==> src/rtl/fb_port_arbiter.sv <==
// Two-client read-port arbiter for the frame-buffer RAM: VGA scan-out has priority,
// the serial dump reader is guaranteed a grant after STARVE_MAX denied cycles.
module fb_port_arbiter #(
  parameter int DATA_WIDTH   = 8,
  parameter int ADDR_BITS    = 22,
  parameter int READ_LATENCY = 1,
  parameter int STARVE_MAX   = 16
) (
  input  logic                  clk,
  input  logic                  rst,
  input  logic                  vga_req,
  input  logic [ADDR_BITS-1:0]  vga_addr,
  output logic                  vga_gnt,
  output logic                  vga_rvalid,
  output logic [DATA_WIDTH-1:0] vga_rdata,
  output logic                  vga_miss,
  input  logic                  ser_req,
  input  logic [ADDR_BITS-1:0]  ser_addr,
  output logic                  ser_gnt,
  output logic                  ser_rvalid,
  output logic [DATA_WIDTH-1:0] ser_rdata,
  output logic                  ram_re,
  output logic [ADDR_BITS-1:0]  ram_addr,
  input  logic [DATA_WIDTH-1:0] ram_rdata
);

  localparam int CNT_W = $clog2(STARVE_MAX + 1);
  localparam logic [CNT_W-1:0] STARVE_LIMIT = CNT_W'(STARVE_MAX);

  typedef enum logic [1:0] {
    ST_IDLE,
    ST_VGA,
    ST_SER
  } owner_t;

  owner_t                  state;
  logic [CNT_W-1:0]        starve_cnt;
  logic                    forced;
  logic                    any_gnt;
  logic                    ram_owner;
  logic [READ_LATENCY-1:0] tag_valid;
  logic [READ_LATENCY-1:0] tag_owner;
  logic [DATA_WIDTH-1:0]   vga_hold;
  logic [DATA_WIDTH-1:0]   ser_hold;

  // Grants are combinational so a requester sees acceptance in the same cycle.
  always_comb begin
    forced   = ser_req && (starve_cnt == STARVE_LIMIT);
    ser_gnt  = rst && ser_req && (forced || !vga_req);
    vga_gnt  = rst && vga_req && !forced;
    vga_miss = rst && vga_req && forced;
    any_gnt  = vga_gnt || ser_gnt;
  end

  always_ff @(posedge clk or negedge rst) begin
    if (!rst) begin
      starve_cnt <= '0;
    end else if (!ser_req || ser_gnt) begin
      starve_cnt <= '0;
    end else if (starve_cnt != STARVE_LIMIT) begin
      starve_cnt <= starve_cnt + 1'b1;
    end
  end

  always_ff @(posedge clk or negedge rst) begin
    if (!rst) begin
      ram_re    <= 1'b0;
      ram_addr  <= '0;
      ram_owner <= 1'b0;
      state     <= ST_IDLE;
    end else begin
      ram_re <= any_gnt;
      if (ser_gnt) begin
        ram_addr  <= ser_addr;
        ram_owner <= 1'b1;
        state     <= ST_SER;
      end else if (vga_gnt) begin
        ram_addr  <= vga_addr;
        ram_owner <= 1'b0;
        state     <= ST_VGA;
      end else begin
        state <= ST_IDLE;
      end
    end
  end

  // Tag pipe tracks the owner of each issued read until its RAM data arrives.
  always_ff @(posedge clk or negedge rst) begin
    if (!rst) begin
      tag_valid <= '0;
      tag_owner <= '0;
    end else begin
      for (int k = READ_LATENCY - 1; k > 0; k--) begin
        tag_valid[k] <= tag_valid[k-1];
        tag_owner[k] <= tag_owner[k-1];
      end
      tag_valid[0] <= ram_re;
      tag_owner[0] <= ram_owner;
    end
  end

  always_comb begin
    vga_rvalid = tag_valid[READ_LATENCY-1] && !tag_owner[READ_LATENCY-1];
    ser_rvalid = tag_valid[READ_LATENCY-1] &&  tag_owner[READ_LATENCY-1];
    vga_rdata  = vga_rvalid ? ram_rdata : vga_hold;
    ser_rdata  = ser_rvalid ? ram_rdata : ser_hold;
  end

  always_ff @(posedge clk or negedge rst) begin
    if (!rst) begin
      vga_hold <= '0;
      ser_hold <= '0;
    end else begin
      if (vga_rvalid) vga_hold <= ram_rdata;
      if (ser_rvalid) ser_hold <= ram_rdata;
    end
  end

  // The debug owner state must always agree with the issued read enable.
  a_state_matches_re: assert property (@(posedge clk) disable iff (!rst)
    (state == ST_IDLE) == !ram_re);

  a_single_grant: assert property (@(posedge clk) disable iff (!rst)
    !(vga_gnt && ser_gnt));

endmodule
==> config.mk <==
export PLATFORM = ihp-sg13g2
export DESIGN_NAME = fb_port_arbiter
export DESIGN_NICKNAME = d
export VERILOG_FILES = /design/src/rtl/fb_port_arbiter.sv
export SDC_FILE = /design/constraint.sdc
export NUM_CORES = 1
export LEC_CHECK = 0
export ABC_AREA = 1
export ABC_CLOCK_PERIOD_IN_PS = 1140
export BUFFER_PORTS_ARGS = -buffer_cell sg13g2_buf_2
export CAP_MARGIN = 20
export CORE_UTILIZATION = 49
export CTS_CLUSTER_SIZE = 4
export DETAILED_ROUTE_END_ITERATION = 12
export PLACE_DENSITY = 0.78
export SLEW_MARGIN = 30
export SYNTH_ARGS = -nofsm -noshare
export SYNTH_HDL_FRONTEND = slang
export SYNTH_SLANG_ARGS = --single-unit
==> constraint.sdc <==
create_clock -name clk -period 1.14 [get_ports clk]
set_clock_uncertainty 0.05 [all_clocks]
set_input_delay 0.057 -clock clk [delete_from_list [all_inputs] [get_ports clk]]
set_output_delay 0.057 -clock clk [all_outputs]
set_load 0.01 [all_outputs]
# After elaboration in Yosys (flattened, before gate mapping)
# Index checks and enable logic that the tools add are counted.
[word_totals]
reg_bits = 47
inputBits = 56
out_inout_bits = 44
word_cells = 36
[op_classes]
n_addsub = 1
n_eq_ne = 2
mux = 8
n_reduce_logical = 17
[op_table]
columns = ["operator", "n"]
rows = [
  ["22-bit two-way mux", 2],
  ["8-bit two-way mux", 2],
  ["5-bit two-way mux", 2],
  ["1-bit logical AND", 8],
  ["5-bit by 1-bit adder with 5-bit output, second input constant", 1],
  ["5-bit equality test, second input constant", 1],
  ["5-bit != test, second input constant", 1],
  ["1-bit zero test", 4],
  ["2-bit nonzero test", 2],
  ["1-bit logical OR", 3],
  ["1-bit two-way mux", 2],
]

# Longest topological paths before layout
[depth]
ltp_word = 6
mapped_depth = 9

# Least setup slack after synthesis
# OpenSTA, ideal clock, no wires.
[synth_path]
kind = "register to register"
startpoint = "register starve_cnt[0]"
endpoint = "register ram_owner"
t_arrival_ns = 0.752
required_ns = 0.973
path_slack_ns = 0.221
stages_incl_launch_ff = 8
n_path_buf = 1
path_cell_list = "dfrbpq_1 nor2_1 nand3_1 nand2_2 nand2_2 buf_4 inv_1 a21o_1"
[synth_between]
elab_chain_cells = 5
[synth_rtl]
columns = ["element", "line", "source"]
rows = [
  ["start: declaration", "37", "logic [CNT_W-1:0] starve_cnt;"],
  ["start signal: assignment", "61", "starve_cnt <= starve_cnt + 1'b1;"],
  ["5-bit equality test *", "48", "forced = ser_req && (starve_cnt == STARVE_LIMIT);"],
  ["1-bit logical AND *", "48", ""],
  ["1-bit logical OR *", "49", "ser_gnt = rst && ser_req && (forced || !vga_req);"],
  ["1-bit logical AND *", "49", ""],
  ["via ser_gnt", "19", "output logic ser_gnt,"],
  ["1-bit two-way mux or 2-bit nonzero test (tied branches)", "n/a", ""],
  ["end signal: assignment", "69", "ram_owner <= 1'b0;"],
  ["end signal: assignment", "75", "ram_owner <= 1'b1;"],
  ["end signal: assignment", "79", "ram_owner <= 1'b0;"],
  ["end: declaration", "40", "logic ram_owner;"],
]
# The timed path passes the listed nets; every way through them passes the cells marked *.
# A chain may end at the register's enable or synchronous reset.

# Worst setup path after layout
[layout_path]
startpoint = "register starve_cnt[4]"
endpoint = "output port vga_miss"
[layout_between]
elab_chain_cells = 3
[layout_rtl]
columns = ["element", "line", "source"]
rows = [
  ["5-bit equality test", "48", ""],
  ["1-bit logical AND", "48", ""],
  ["1-bit logical AND", "51", "vga_miss = rst && vga_req && forced;"],
  ["end: declaration", "16", "output logic vga_miss,"],
]
# No other way between the ends.

==> flow_metrics.env <==
export IMPL_wl_um=9000
export IMPL_gp_congestion=0.522
export IMPL_io_pins=100
export IMPL_power_leakage_uw=0.182
export IMPL_drc_errors=0
export IMPL_yosys_top_cells_area="dfrbpq_1 (56%), nand2_1 (14%), nand3_1 (9.9%)"
export IMPL_viasPerCell=5.10
export IMPL_slew_headroom=0.904
export IMPL_insertion_delay_ns=0.22
export IMPL_dr_pass1_iters=4
export IMPL_yosys_warnings=1
export IMPL_groute_usage_overall=0.0777
export IMPL_ys_ff_latch=47
export IMPL_core_area_mm2=0.00793
export IMPL_use_metal3=0.117
export IMPL_antenna_found_initial=0
export IMPL_syn_nets=346
export IMPL_netlist_area_leader_share=0.559
export IMPL_clkTransAtPathRegs_ns=0.05
export IMPL_synth_xor_area_frac=0
export IMPL_vias=2171
export IMPL_regArea_mm2=0.00230
export IMPL_antenna_cells=0
export IMPL_tap_cells=0
export IMPL_cp_max_fo=2
export IMPL_initial_core_util=0.519
export IMPL_drv_fanout=0
export IMPL_cp_slowest_cell="dfrbpq_2"
export IMPL_htreeDepth=3
export IMPL_metal2_usage=0.203
export IMPL_design_area_mm2=0.00553
export IMPL_grt_pass1_vias=2114
export IMPL_syn_area_per_cell_um2=14.2
export IMPL_cp_num_buf_inv=4
export IMPL_nNetsFinal=483
export IMPL_power_density_mw_per_mm2=701
export IMPL_dr_wl_metal4_um=378
export IMPL_r2r_start="starve_cnt[4]"
export IMPL_num_fill_cells=400
export IMPL_synth_compound_area_frac=0.0405
export IMPL_die_w_um=127
export IMPL_crit_required_ns=1.03
export IMPL_timing_hold_ws_ns=0.0111
export IMPL_area_delta_synth_final_pct=34.4
export IMPL_port_buffers=99
export IMPL_slew_viol_final=0
export IMPL_synth_distinct_cells=15
export IMPL_period_needed_ns=1.09
export IMPL_cts_tree="done"
export IMPL_grt_ovfl_total=0
export IMPL_min_path_type="primary input to register"
export IMPL_end_kind="primary output"
export IMPL_tns_ns=0
export IMPL_post_route_period_util=0.956
export IMPL_finalPower_uw=3880
export IMPL_drt_iter0_markers=141
export IMPL_synth_mux_area_frac=0
export IMPL_post_dp_cell_area_mm2=0.00509
export IMPL_grt_busiest_layer="Metal2"
export IMPL_synth_area_mm2=0.00412
export IMPL_startpoint="starve_cnt[4]"
export IMPL_cts_buffer_depth=2
export IMPL_detail_route_antenna_nets=0
export IMPL_grt_pass1_wl_um=13700
export IMPL_rsz0062_at_grt="true"
export IMPL_synth_comb_area_leader="simple AND/OR/NAND/NOR gates"
export IMPL_status="completed"
export IMPL_wl_metal3_um=3850
export IMPL_setup_worst_path_class="register to primary output"
export IMPL_finalHoldViolCount=0
export IMPL_crit_family="simple AND/OR/NAND/NOR gates"
export IMPL_routedWlPerCell_um=21.1
export IMPL_cts_sinks=47
export IMPL_yosys_area_top_type="dfrbpq_1"
export IMPL_netlist_instances=290
export IMPL_finalSetupViolCount=0
export IMPL_hpwl_um=7200
export IMPL_layout_drive_gt1_share=0.315
export IMPL_crit_path_cell_trace="inv_2, nor2_2, nand3_1, buf_1, nor2b_2, inv_2, nor2_2, buf_2"
export IMPL_vdd_ir_drop_worst_v=0.00862
export IMPL_multi_input_area_mm2=0.00140
export IMPL_seq_area_frac_synth=0.559
export IMPL_min_from="ram_rdata[0]"
export IMPL_drv_cap=0
export IMPL_slowest_delay_ns=0.20
export IMPL_dp_cells=402
export IMPL_max_freq_mhz=918
export IMPL_ctsRootBufferMaster="buf_4"
export IMPL_start_kind="register"
export IMPL_core_rowCount=23
export IMPL_wl_metal2_um=4770
export IMPL_metal4_usage=0.00148
export IMPL_die_area_mm2=0.0160
export IMPL_finalNonFillerCells=426
export IMPL_worstPathArrival_ns=0.98
export IMPL_grt_max_degree=9
export IMPL_cts_buffers=9
export IMPL_synthSimpleGateAreaFrac=0.294
export IMPL_tightest_slew_ns=0.240
export IMPL_die_h_um=127
[through the flow]
| stage | setup slack (ns) | util |
|---|---|---|
| detailed placement | 0.00342 | 0.642 |
| global route | -0.0451 | 0.698 |
| floorplan | 0.221 | - |
| finish | 0.0502 | 0.698 |
| CTS | -0.00987 | 0.675 |
| global placement | 0.0907 | 0.642 |
[what timing repair did]
action,4_1_cts,5_1_grt
setup buffers,3,4
resized for setup,7,25
hold buffers,5,2
pin swaps,2,3
hold endpoints to repair,6,5
setup endpoints to repair,8,39
[where the power goes]
group,switching (uW),internal (uW)
Clock,337,293
Combinational,350,316
Sequential,61.4,2520
[path summary, 6_finish.rpt]
| path | endpoint | slack [ns] | cells after the start |
|---|---|---|---|
| setup / recovery | vga_miss | 0.05 | 8 |
| hold / removal | vga_hold[0] | 0.01 | 3 |
| setup reg to reg | ram_addr[4] | 0.08 | 10 |
| hold reg to reg | tag_valid | 0.16 | 0 |
| max in group asynchronous | ram_addr[0] | 0.46 | 3 |
| min in group asynchronous | ram_addr[17] | 0.02 | 1 |
[synthesized netlist by cell type]
cell type	count
dfrbpq_1	47
buf_2	2
nor2_1	16
nand3_1	45
nor3_1	4
inv_1	61
nand2_2	3
a21o_1	1
nor2b_1	1
a21oi_1	9
o21ai_1	8
nor2b_2	1
nand2_1	82
buf_1	8
buf_4	2
[state kept, by name (all words and copies together), names as in the netlist]
signal,count
tag_owner,1
ram_re,1
tag_valid,1
ram_owner,1
starve_cnt,5
vga_hold,8
ram_addr,22
ser_hold,8
[cell families (layout without fill, tap and decap cells)]
| family | count (synthesis) | after routing |
|---|---|---|
| buffers and inverters | 73 | 209 |
| AND/OR/NAND/NOR | 152 | 152 |
| AO/OA/AOI/OAI | 18 | 18 |
| flip-flops | 47 | 47 |
[worst reg2reg max path: stages, from the launching register on]
cell and delay [ns]:
dfrbpq_2 0.20, inv_2 0.04, nor2_2 0.05, nand3_1 0.13, nand2_2 0.07, nand2_2 0.08
buf_2 0.10, buf_4 0.09, nand2_1 0.04, nand3_1 0.07, nand2_1 0.04
[area by class of cell]
class,count,area share
flip-flops and latches,47,0.417
multi-input cells,170,0.254
repair buffers,138,0.242
inverters,61,0.0630
clock buffers,9,0.0236
clock inverters,1,0.000984
[per-layer routing]
metal / part of all wire / up-vias
Metal5: 0 / -
Metal4: 0.042 / 0
Metal3: 0.43 / 49
Metal2: 0.53 / 933
Metal1: - / 1189
[placed cells by master, fill, tap and decap left out, types with 4 or more instances in the layout]
| cell | synthesis | layout |
|---|---|---|
| o21ai_1 | 8 | 8 |
| nand3_1 | 45 | 45 |
| buf_8 | 0 | 4 |
| dlygate4sd3_1 | 0 | 7 |
| a21oi_1 | 9 | 8 |
| nor2_1 | 16 | 13 |
| buf_1 | 8 | 21 |
| buf_4 | 2 | 12 |
| nor3_1 | 4 | 4 |
| nand2_1 | 82 | 80 |
| inv_1 | 61 | 59 |
| buf_2 | 2 | 103 |
| nand2_2 | 3 | 5 |
| dfrbpq_1 | 47 | 46 |
No activity file was read; power rests on OpenSTA's default activity.
